`config.mk`:
```
export PLATFORM = asap7
export DESIGN_NAME = plic_target_ctrl
export DESIGN_NICKNAME = d
export VERILOG_FILES = /design/src/rtl/plic_target_ctrl_pkg.sv /design/src/rtl/plic_source_state.sv /design/src/rtl/plic_target_ctrl.sv
export SDC_FILE = /design/constraint.sdc
export NUM_CORES = 1
export LEC_CHECK = 0
export BUFFER_PORTS_ARGS = -buffer_cell BUFx2_ASAP7_75t_R
export CORE_MARGIN = 1
export CORE_UTILIZATION = 53
export CORNER = BC
export CTS_CLUSTER_DIAMETER = 8
export DETAILED_ROUTE_END_ITERATION = 10
export GPL_TIMING_DRIVEN = 0
export PLACE_DENSITY_LB_ADDON = 0.05
export SYNTH_ARGS = -nofsm -noshare
export SYNTH_HDL_FRONTEND = slang
export SYNTH_SLANG_ARGS = --single-unit
```
`constraint.sdc`:
```
# times in ps, capacitances in fF
create_clock -name clk_i -period 280 [get_ports clk_i]
set_clock_uncertainty 5 [all_clocks]
set_input_delay 28 -clock clk_i [delete_from_list [all_inputs] [get_ports clk_i]]
set_output_delay 28 -clock clk_i [all_outputs]
set_load 2 [all_outputs]
```
`src/rtl/plic_target_ctrl_pkg.sv`:
```
`default_nettype none
// ============================================================================
// Module      : plic_target_ctrl_pkg
// Description : Shared constants and FSM encoding for the PLIC target sequencer
// Revision    : 1.0 - initial release
// ============================================================================
package plic_target_ctrl_pkg;

    localparam int unsigned ID_NO_INTERRUPT          = 0;
    localparam int unsigned PRIORITY_NEVER_INTERRUPT = 0;

    typedef enum logic [1:0] {
        ST_IDLE   = 2'd0,
        ST_RESP   = 2'd1,
        ST_SETTLE = 2'd2
    } state_t;

endpackage : plic_target_ctrl_pkg
`default_nettype wire

```
`src/rtl/plic_source_state.sv`:
```
`default_nettype none
// ============================================================================
// Module      : plic_source_state
// Description : Pending / in-service flops and gateway release for one source
// Revision    : 1.0 - initial release
// ============================================================================
module plic_source_state (
    input  logic clk_i,
    input  logic rst_ni,
    input  logic i_request,
    input  logic i_claim,
    input  logic i_complete,
    output logic o_pending,
    output logic o_in_service,
    output logic o_gateway_ready
);

    logic r_pending;
    logic r_in_service;
    logic r_gateway_ready;

    // A claim outranks a same-edge request, so the source cannot re-pend while
    // it is being moved into service.
    always_ff @(posedge clk_i) begin
        if (!rst_ni) begin
            r_pending       <= 1'b0;
            r_in_service    <= 1'b0;
            r_gateway_ready <= 1'b0;
        end else begin
            r_gateway_ready <= i_complete;
            if (i_claim) begin
                r_pending    <= 1'b0;
                r_in_service <= 1'b1;
            end else begin
                if (i_request && !r_in_service) begin
                    r_pending <= 1'b1;
                end
                if (i_complete) begin
                    r_in_service <= 1'b0;
                end
            end
        end
    end

    assign o_pending       = r_pending;
    assign o_in_service    = r_in_service;
    assign o_gateway_ready = r_gateway_ready;

endmodule : plic_source_state
`default_nettype wire

```
`src/rtl/plic_target_ctrl.sv`:
```
`default_nettype none
// ============================================================================
// Module      : plic_target_ctrl
// Description : Per-target claim/complete sequencer with registered notification
// Revision    : 1.0 - initial release
// ============================================================================
module plic_target_ctrl
    import plic_target_ctrl_pkg::*;
#(
    parameter int N_INTERRUPT_SOURCES = 32,
    parameter int ID_WIDTH            = 32
) (
    input  logic                           clk_i,
    input  logic                           rst_ni,
    input  logic [N_INTERRUPT_SOURCES-1:0] gateway_request_i,
    output logic [N_INTERRUPT_SOURCES-1:0] pending_o,
    output logic [N_INTERRUPT_SOURCES-1:0] in_service_o,
    input  logic [ID_WIDTH-1:0]            max_priority_i,
    input  logic [ID_WIDTH-1:0]            max_id_i,
    input  logic [ID_WIDTH-1:0]            threshold_i,
    input  logic                           claim_req_i,
    output logic                           claim_ready_o,
    output logic                           claim_valid_o,
    output logic [ID_WIDTH-1:0]            claim_id_o,
    input  logic                           complete_req_i,
    input  logic [ID_WIDTH-1:0]            complete_id_i,
    output logic                           complete_err_o,
    output logic [N_INTERRUPT_SOURCES-1:0] gateway_ready_o,
    output logic                           notification_o
);

    state_t                         r_state;
    logic                           r_claim_ready;
    logic                           r_claim_valid;
    logic [ID_WIDTH-1:0]            r_claim_id;
    logic                           r_complete_err;
    logic                           r_notify;

    logic                           w_eligible;
    logic                           w_claim_accept;
    logic [N_INTERRUPT_SOURCES-1:0] w_claim_hit;
    logic [N_INTERRUPT_SOURCES-1:0] w_cmp_hit;

    assign w_eligible = (max_priority_i > threshold_i)
                     && (max_priority_i != ID_WIDTH'(PRIORITY_NEVER_INTERRUPT))
                     && (max_id_i != ID_WIDTH'(ID_NO_INTERRUPT));
    assign w_claim_accept = claim_req_i && (r_state == ST_IDLE);

    // Completes look at the in-service bit before the edge, so completing the
    // ID that is being claimed on the same edge is rejected.
    for (genvar k = 0; k < N_INTERRUPT_SOURCES; k++) begin : g_src
        assign w_claim_hit[k] = w_claim_accept && w_eligible
                             && (max_id_i == ID_WIDTH'(k + 1));
        assign w_cmp_hit[k]   = complete_req_i && in_service_o[k]
                             && (complete_id_i == ID_WIDTH'(k + 1));

        plic_source_state u_src (
            .clk_i           (clk_i),
            .rst_ni          (rst_ni),
            .i_request       (gateway_request_i[k]),
            .i_claim         (w_claim_hit[k]),
            .i_complete      (w_cmp_hit[k]),
            .o_pending       (pending_o[k]),
            .o_in_service    (in_service_o[k]),
            .o_gateway_ready (gateway_ready_o[k])
        );
    end

    always_ff @(posedge clk_i) begin
        if (!rst_ni) begin
            r_state        <= ST_IDLE;
            r_claim_ready  <= 1'b1;
            r_claim_valid  <= 1'b0;
            r_claim_id     <= '0;
            r_complete_err <= 1'b0;
            r_notify       <= 1'b0;
        end else begin
            r_claim_valid  <= 1'b0;
            r_complete_err <= complete_req_i && !(|w_cmp_hit);
            case (r_state)
                ST_IDLE: begin
                    if (w_claim_accept) begin
                        r_claim_id    <= w_eligible ? max_id_i : ID_WIDTH'(ID_NO_INTERRUPT);
                        r_claim_valid <= 1'b1;
                        r_claim_ready <= 1'b0;
                        r_notify      <= 1'b0;
                        r_state       <= ST_RESP;
                    end else begin
                        r_notify <= w_eligible;
                    end
                end
                ST_RESP: begin
                    r_notify <= 1'b0;
                    r_state  <= ST_SETTLE;
                end
                // Extra cycle lets the chain drop the just-claimed source.
                ST_SETTLE: begin
                    r_notify      <= 1'b0;
                    r_claim_ready <= 1'b1;
                    r_state       <= ST_IDLE;
                end
                default: begin
                    r_notify      <= 1'b0;
                    r_claim_ready <= 1'b1;
                    r_state       <= ST_IDLE;
                end
            endcase
        end
    end

    assign claim_ready_o  = r_claim_ready;
    assign claim_valid_o  = r_claim_valid;
    assign claim_id_o     = r_claim_id;
    assign complete_err_o = r_complete_err;
    assign notification_o = r_notify;

endmodule : plic_target_ctrl
`default_nettype wire
```
* Yosys cells after proc, flatten, opt, wreduce, memory -nomap -nowiden *
Index checks and enable logic that the tools add are counted.

storage, ports and cells
  bits of input ports = 164
  output and inout bits = 132
  flip-flop bits (word level) = 134
  logic and storage cells = 480

operators by class
  mux-type cells = 70
  eq/ne operators = 66
  bitwise operators = 3
  $lt $le $gt $ge = 1
  reduce and logical (&&, ||, !) cells = 238

operators with widths
  operator                                                          number
  32-bit by 5-bit == test with 1-bit output, second input constant  32
  32-bit by 4-bit == test with 1-bit output, second input constant  16
  32-bit by 3-bit == test with 1-bit output, second input constant  8
  1-bit logical AND                                                 133
  32-bit by 2-bit == test with 1-bit output, second input constant  4
  1-bit two-way mux                                                 66
  32-bit by 1-bit == test with 1-bit output, second input constant  2
  32-bit by 6-bit == test with 1-bit output, second input constant  2
  2-bit nonzero test                                                32
  32-bit nonzero test                                               2
  2-bit OR reduction                                                32
  1-bit logical NOT                                                 33
  32-bit greater-than comparator                                    1
  32-bit two-way mux                                                1
  32-bit OR reduction                                               1
  2-bit AND reduction                                               3
  2-bit case mux with 2 select lines                                1
  1-bit inverter                                                    3
  3-bit OR reduction                                                1
  2-bit by 1-bit == test with 1-bit output, second input constant   1
  2-bit logical NOT                                                 1
  2-bit two-way mux                                                 1
  2-bit inequality test, second input constant                      1
  1-bit case mux with 2 select lines                                1

* Logic depth before layout (Yosys ltp) *
Gate-level depths: netlist (run 1).

  depth in word-level cells = 6
  gate-level depth with buffers = 10

* By module *
Synthesis (run 1) repeated with hierarchy kept, for this count alone.

unflattened totals
  cell total of the unflattened synthesis = 802
  area total of the unflattened synthesis = 95.528 um2

by module, submodules not included
  module             instances  sequential area each (um2)  cells each  area an instance (um2)
  plic_source_state  32         0.875                       12          1.545
  plic_target_ctrl   1          11.081                      418         46.073

* Worst setup path before layout (run 1) *
OpenSTA, ideal clock, no wires.

  path kind = input to register
  from = in threshold_i[18]
  to = reg g_src[10].u_src.r_in_service
  data arrival time = 241.6 ps
  cell stages on the path = 10
  path slack = 23.3 ps
  data required time = 264.9 ps
  library setup time = 10.1 ps
  path through = XNOR2x2 OA211x2 OA211x2 AND3x1 BUFx4f AND2x2 OR3x1 BUFx4f BUFx4f AO33x2

on the way
  cells in the longest elaborated chain, start to end = 6
  elaborated cells between the ends (all ways) = 7

ends and longest elaborated chain
  element                                                  RTL line                 source
  from (decl)                                              plic_target_ctrl.sv:20   input logic [ID_WIDTH-1:0] threshold_i,
  32-bit greater-than comparator *                         plic_target_ctrl.sv:44   assign w_eligible = (max_priority_i > threshold_i)
  1-bit logical AND *                                      plic_target_ctrl.sv:45   && (max_priority_i != ID_WIDTH'(PRIORITY_NEVER_INTERRUPT))
  1-bit logical AND *                                      plic_target_ctrl.sv:46   && (max_id_i != ID_WIDTH'(ID_NO_INTERRUPT));
  1-bit logical AND *                                      plic_target_ctrl.sv:52   assign w_claim_hit[k] = w_claim_accept && w_eligible
  1-bit logical AND *                                      plic_target_ctrl.sv:53   && (max_id_i == ID_WIDTH'(k + 1));
  1-bit two-way mux or 2-bit nonzero test (tied branches)  -
  to (signal assigned)                                     plic_source_state.sv:27  r_in_service <= 1'b0;
  to (signal assigned)                                     plic_source_state.sv:33  r_in_service <= 1'b1;
  to (signal assigned)                                     plic_source_state.sv:39  r_in_service <= 1'b0;
  to (decl)                                                plic_source_state.sv:19  logic r_in_service;

Mark *: on every way between the ends. The rest lies on a longest branch, timed or not.
A chain may end at the register's enable or synchronous reset.

* Worst setup path after layout (run 1) *
  from = in max_id_i[26]
  to = reg g_src[31].u_src.r_pending

on the way
  cells in the longest elaborated chain, start to end = 5
  elaborated cells between the ends (all ways) = 6

ends and longest elaborated chain
  element                                RTL line                 source
  from (decl)                            plic_target_ctrl.sv:19   input logic [ID_WIDTH-1:0] max_id_i,
  32-bit nonzero test                    plic_target_ctrl.sv:46
  1-bit logical AND                      plic_target_ctrl.sv:46
  1-bit logical AND                      plic_target_ctrl.sv:52
  1-bit logical AND *                    plic_target_ctrl.sv:53
  2-bit OR reduction (no source line) *  -
  to (signal assigned)                   plic_source_state.sv:26  r_pending <= 1'b0;
  to (signal assigned)                   plic_source_state.sv:32  r_pending <= 1'b0;
  to (signal assigned)                   plic_source_state.sv:36  r_pending <= 1'b1;
  to (decl)                              plic_source_state.sv:18  logic r_pending;

Marked as above.

==> results of run 1 <==
## stage by stage
step / setup TNS [ps] / instances / utilization (%) / setup slack [ps]
6_report: 0 / 1537 / 72.2 / 22.7
3_5_place_dp: -539 / 1400 / 65.5 / -14.3
2_1_floorplan: 0 / 999 / - / 23.3
4_1_cts: 0 / 1530 / 71.9 / 36.4
3_3_place_gp: -456 / 1400 / 65.5 / -12.9
5_1_grt: 0 / 1537 / 72.2 / 17.4
## cell type report
cell class              count  area, um2  area share (%)
clock inverters            11       2.23            1.43
inverters                 193       8.44            5.42
repair buffers            398       29.0            18.6
flip-flops and latches    134       39.1            25.1
plain buffers             138       10.9            7.01
clock buffers              21       4.51            2.89
multi-input cells         534       58.3            37.5
well taps                 108       3.15            2.02
## power groups by stage
stage	sequential (mW)	clock (mW)	combinational [mW]
floorplan	0.777	0	0.223
global placement	0.778	0	0.341
detailed placement	0.779	0	0.343
CTS	0.757	0.841	0.374
global route	0.757	0.862	0.393
finish	0.756	0.843	0.378
## cell families (layout without fill, tap and decap cells)
| logic type | after synthesis | after routing | share of synthesized area (%) |
|---|---|---|---|
| AOI/OAI and AO/OA | 218 | 218 | 22.8 |
| xor gates and xnor gates | 22 | 22 | 3.05 |
| adders and majority gates | 4 | 4 | 0.449 |
| buffers and inverters | 331 | 761 | 16.6 |
| DFF | 134 | 134 | 33.5 |
| and+or+nand+nor | 290 | 290 | 23.7 |
## routing by layer
metal | wire length [um] | share of wire [%]
M7 | 0 | 0
M4 | 429 | 13
M6 | 0 | 0
M5 | 156 | 4.8
M2 | 1090 | 33
M3 | 1590 | 49
## cell usage in the layout, fill, tap and decap left out, drive strengths merged, types with 11 or more instances in the layout
cell type and n:
AND2 50, AOI21 36, OR3 25, AO21 42
AO33 14, INV 199, NOR2 25, OR4 37
AO32 47, OA21 20, XNOR2 22, DFFHQN 134
OA211 11, AND4 38, AND3 32, NAND2 38
AND5 20, OR5 11, AO22 12, BUF 557
## worst max-delay path, stage by stage
cell and delay (ps):
BUFx2 11, BUFx2 12, BUFx2 14, OR4x1 25, OR5x1 42, OR4x2 41
OAI21x1 25, AOI21x1 21, OA31x2 38, BUFx6f 21, AOI21x1 8, BUFx2 14
## worst paths after layout
check | startpoint | end | slack (ps) | cells past startpoint
setup / recovery | max_id_i[26] | g_src[31].u_src.o_pending | 23 | 12
hold / removal | complete_id_i[3] | g_src[24].u_src.o_gateway_ready | 0.5 | 3
setup reg to reg | g_src[31].u_src.o_in_service | complete_err_o | 87 | 6
hold reg to reg | g_src[18].u_src.o_pending | g_src[18].u_src.o_pending | 36 | 1
## repair_timing
item,4_1_cts,5_1_grt
hold endpoints to repair,68,7
hold buffers,98,7
resized for setup,0,0
## sequential cells by signal (all words and copies together) (netlist names)
register	count
g_src.u_src.o_gateway_ready	32
g_src.u_src.o_in_service	32
g_src.u_src.o_pending	32
complete_err_o	1
notification_o	1
claim_valid_o	1
claim_id_o	32
r_state	2
claim_ready_o	1
==> impl_metrics.yaml, run 1 <==
status:
  status: "finished, final reports clean"
sta:
  worst_pin_slew_ps: 58.5
  maxSlewHeadroom_pct: 81.7
  slew_viol_final: 0
  period_minus_slack_ps: 257
  hold_ws_ps: 0.517
  period_share_pct: 91.9
  hold_violations: 0
  setup_viol: 0
  max_freq_mhz: 3890
  rsz0062_at_grt: "false"
clock_network:
  clock-root-buffer: "BUFx4"
  cts_tree: "built"
  cts_buffers: 17
  clk_path_buf_depth: 2
  cts.clk_slew.worst_paths_ps: 13
  cts_sinks: 134
  htreeDepth: 4
  clock_latency_ps: 63
  postCtsSetupBuffers: 0
grt:
  grt_overflow: 0
  gr-usage-all-layers_pct: 13.8
  m4_usage_pct: 5.87
  grt_pass1_wl_um: 4980
  grt_max_degree: 17
  busiest_layer: "M2"
  use_m2_pct: 28.5
  grt_pass1_vias: 10154
  grtUsagem3_pct: 28.2
worst_setup_path:
  worst-endpoint-arrival_ps: 304
  required_ps: 327
  worst_setup_path_end_kind: "flop"
  crit_fanout: 10
  start_kind: "input port"
  worst-setup-path-type: "in2reg"
synthesis:
  synth_top_area_share_pct: 33.5
  postSynthAreaPerCell_um2: 0.117
  synth_cells: 999
  synth_fp_nets: 1163
  ys_types: 39
  netlist_top_cells_count: "INVx1 (193), DFFHQNx1 (134), BUFx2 (121), AND2x2 (50), AO32x1 (47)"
  yosysSeqAreaShare_pct: 33.5
  yosysTopAreaCell: "DFFHQNx1"
  ys_warn_count: 1
  synth.cell_area_um2: 117
  synth.area.top_cells: "DFFHQNx1 (33%), BUFx2 (7.6%), INVx1 (7.2%)"
  synth_seq_cells: 134
  synth_most_common_cell: "INVx1"
  synth-async-reset-ratio_pct: 0
  synth_flop_cell: "DFFHQNx1"
floorplanning:
  die_height_um: 16.8
  initial_core_util_pct: 54.1
  rows: 54
  ios: 296
  dieArea_um2: 284
  core_um2: 216
  die-width_um: 16.8
cells_and_area:
  antennaDiodeCount: 0
  nFillCells: 1244
  syn2layout_area_growth_pct: 33.3
  final_area_um2: 156
  drive_gt1_share_pct: 49.9
  nets: 1580
pwr:
  p_clk_share_pct: 42.6
  p_seq_share_pct: 38.3
  p_int_mw: 1.43
  power.switching_uw: 548
  pwr-share-comb_pct: 19.1
  swShare_pct: 27.7
  vdd_drop_max_uv: 5390
  pwr_density_cell_nw_per_um2: 12700
  power_mw: 1.98
  leakagePower_nw: 96.6
drt:
  vias: 10796
  first_pass_iters: 4
  wl_per_cell_um: 2.12
  drt-vias-per-instance: 7.02
  drc: 0
  wirelength_um: 3260
  ant_nets: 0
  drt_iter0_drc: 225
placed_design:
  io_buffers: 293
  place_hpwl_um: 2590
  postPlaceCellArea_um2: 141
  gp_congestion: 0.595
hold_path:
  hp-class: "in2reg"
job:
  maxCapViolations: 0
(Power assumes the default switching activity.)
==> inputs of run 2 (changes only) <==
ABC_AREA = 1   (was unset)
CORE_UTILIZATION = 54   (was 53)
GPL_TIMING_DRIVEN = 1   (was 0)
==> run 2 against run 1 <==
- combinational power up 14%
- utilization shrank 4.7 points
- via count fell by 0.15%
==> impl_metrics.yaml, run 2 <==
grt:
  grt_pass1_vias: 10302
  grt_overflow: 0
  grt_max_degree: 43
  grt_pass1_wl_um: 4980
  gr-usage-all-layers_pct: 12.0
synthesis:
  netlist_top_cells_count: "INVx1 (212), NAND2x1 (142), DFFHQNx1 (134), BUFx2 (133), NOR2x1 (112)"
  ys_warn_count: 1
  synth.cell_area_um2: 136
  synth_fp_nets: 1370
  synth_cells: 1206
  yosysTopAreaCell: "DFFHQNx1"
  synth-async-reset-ratio_pct: 0
  ys_types: 30
  synth_flop_cell: "DFFHQNx1"
  yosysSeqAreaShare_pct: 28.8
  postSynthAreaPerCell_um2: 0.113
  synth_seq_cells: 134
  synth_most_common_cell: "INVx1"
  synth_top_area_share_pct: 28.8
  synth.area.top_cells: "DFFHQNx1 (29%), AOI21x1 (9.5%), NAND2x1 (9.2%)"
cells_and_area:
  syn2layout_area_growth_pct: 23.2
  nFillCells: 1435
  final_cell_mix: "BUFx2 (429), INVx1 (211), NAND2x1 (142), DFFHQNx1 (134), NOR2x1 (112)"
  final_common_cell: "BUFx2"
  drive_gt1_share_pct: 35.9
  multiInputGateArea_um2: 76.1
  nets: 1694
  register_area_um2: 39.1
  antennaDiodeCount: 0
worst_setup_path:
  max_stage_delay_ps: 41
  required_ps: 321
  cp_num_buf_inv: 4
  worst_setup_path_end_kind: "flop"
  timing.rr.start: "r_state[0]"
  start_kind: "input port"
  path_cells: "BUFx2 > BUFx2 > BUFx2 > NOR2x1 > NAND2x1 > NOR2x1 > NAND2x1 > NOR2x1 > BUFx3 > AND3x1 > AND3x1 > NAND3x1 > AOI21x1"
  cpMaxStageDelayCell: "AND3x1"
  critPathTopFamily: "simple AND/OR/NAND/NOR gates"
  worst-setup-path-type: "in2reg"
  worst-endpoint-arrival_ps: 242
  setup.worst_path.start: "max_id_i[19]"
  crit_fanout: 27
hold_path:
  worstHoldStart: "gateway_request_i[13]"
  hp-class: "in2reg"
placed_design:
  io_buffers: 295
  gp_congestion: 0.589
  place_hpwl_um: 2490
drt:
  drc: 0
  first_pass_iters: 3
  drt_iter0_drc: 137
  ant_nets: 0
  drt-vias-per-instance: 6.50
  wirelength_um: 3200
  vias: 10780
  wl_per_cell_um: 1.93
sta:
  fin_setup_tns_ps: 0
  period_minus_slack_ps: 201
  rsz0062_at_grt: "false"
  hold_violations: 0
  period_share_pct: 71.8
  max_freq_mhz: 4970
  setup_viol: 0
  slew_viol_final: 0
  worst_pin_slew_ps: 143
  maxSlewHeadroom_pct: 55.4
clock_network:
  htreeDepth: 4
  clock-root-buffer: "BUFx4"
  postCtsSetupBuffers: 0
  clk_path_buf_depth: 2
  clock_latency_ps: 61
  cts_sinks: 134
  cts.repair.resized: 0
  cts_buffers: 17
  cts_tree: "built"
  cts.clk_slew.worst_paths_ps: 11
pwr:
  power_mw: 2.00
  vdd_drop_max_uv: 5110
  pwr_density_cell_nw_per_um2: 12000
  leakagePower_nw: 101
floorplanning:
  die-width_um: 17.9
  initial_core_util_pct: 54.8
  die_height_um: 17.9
  core_um2: 248
  dieArea_um2: 319
  rows: 58
  ios: 296
status:
  status: "finished, final reports clean"
job:
  maxCapViolations: 0
==> run 2: changes by cell type in the layout (fill, tap and decap cells not counted), moves of 14 or more <==
| cell | previous run | this run |
|---|---|---|
| NAND2x1 | 38 | 142 |
| BUFx2 | 519 | 429 |
| NOR2x1 | 25 | 112 |
| AOI21x1 | 36 | 110 |
| NAND3x1 | 3 | 69 |
| AO32x1 | 47 | 0 |
| OR4x1 | 36 | 0 |
| OAI21x1 | 4 | 34 |
| AND3x1 | 32 | 57 |
| OR3x1 | 25 | 1 |
| OA21x2 | 20 | 0 |
| INVx1 | 193 | 211 |
| AND2x2 | 50 | 36 |
| AO33x2 | 14 | 0 |
==> run 2: timing repair <==
action	in CTS	in global routing
hold buffers	131	3
endpoints found under the setup margin	0	0
endpoints found under the hold margin	80	3
==> run 2: metal layers <==
metal	wire length (um)	GRT usage, %
M6	0	0
M3	1530	24.3
M5	147	3.75
M2	1190	26.3
M4	331	4.19
M7	4	0.141
==> run 2: power breakdown <==
group	internal [mW]	switching, mW	total, mW
combinational	0.187	0.245	0.432
clock	0.476	0.336	0.812
sequential	0.746	0.0104	0.757
total	1.41	0.591	2.00
==> run 2: worst reg2reg max path: stages (launching register included) <==
cell and delay, ps:
DFFHQNx1 44, AND3x2 30, BUFx6f 27, NAND3x1 56, AOI21x1 12
==> run 2: worst paths after layout <==
check	cells after the start	slack [ps]	end
max	13	79	g_src[22].u_src.o_in_service
min reg2reg	1	34	r_state[1]
max reg2reg	4	92	g_src[30].u_src.o_in_service
min	5	2	g_src[13].u_src.o_pending
==> run 2: kinds of logic after synthesis <==
family,count (synthesis),synth area share (%)
DFF,134,28.8
xor gates and xnor gates,27,3.20
and+or+nand+nor,471,35.1
AOI/OAI and AO/OA,211,17.3
buffers and inverters,358,15.1
adders and majority gates,5,0.484
==> run 2: cell type report <==
cell class / instances / share of cell area (%)
sequential: 134 / 23.4
inverter: 213 / 5.60
clock buffer: 22 / 2.70
tap: 116 / 2.02
multi-input combinational: 714 / 45.5
clock inverter: 9 / 0.715
timing repair buffer: 450 / 20.1
==> run 2: per-stage QoR <==
step	util (%)	hold slack (ps)	setup WS, ps	cell area, um2	std cells
floorplan	-	25.2	68.0	136	1206
finish	67.5	1.58	78.8	167	1658
global route	67.5	0.612	74.5	167	1658
detailed placement	61.2	34.5	33.1	152	1493
global placement	61.2	35.0	34.7	152	1493
CTS	67.4	0.0160	91.8	167	1655
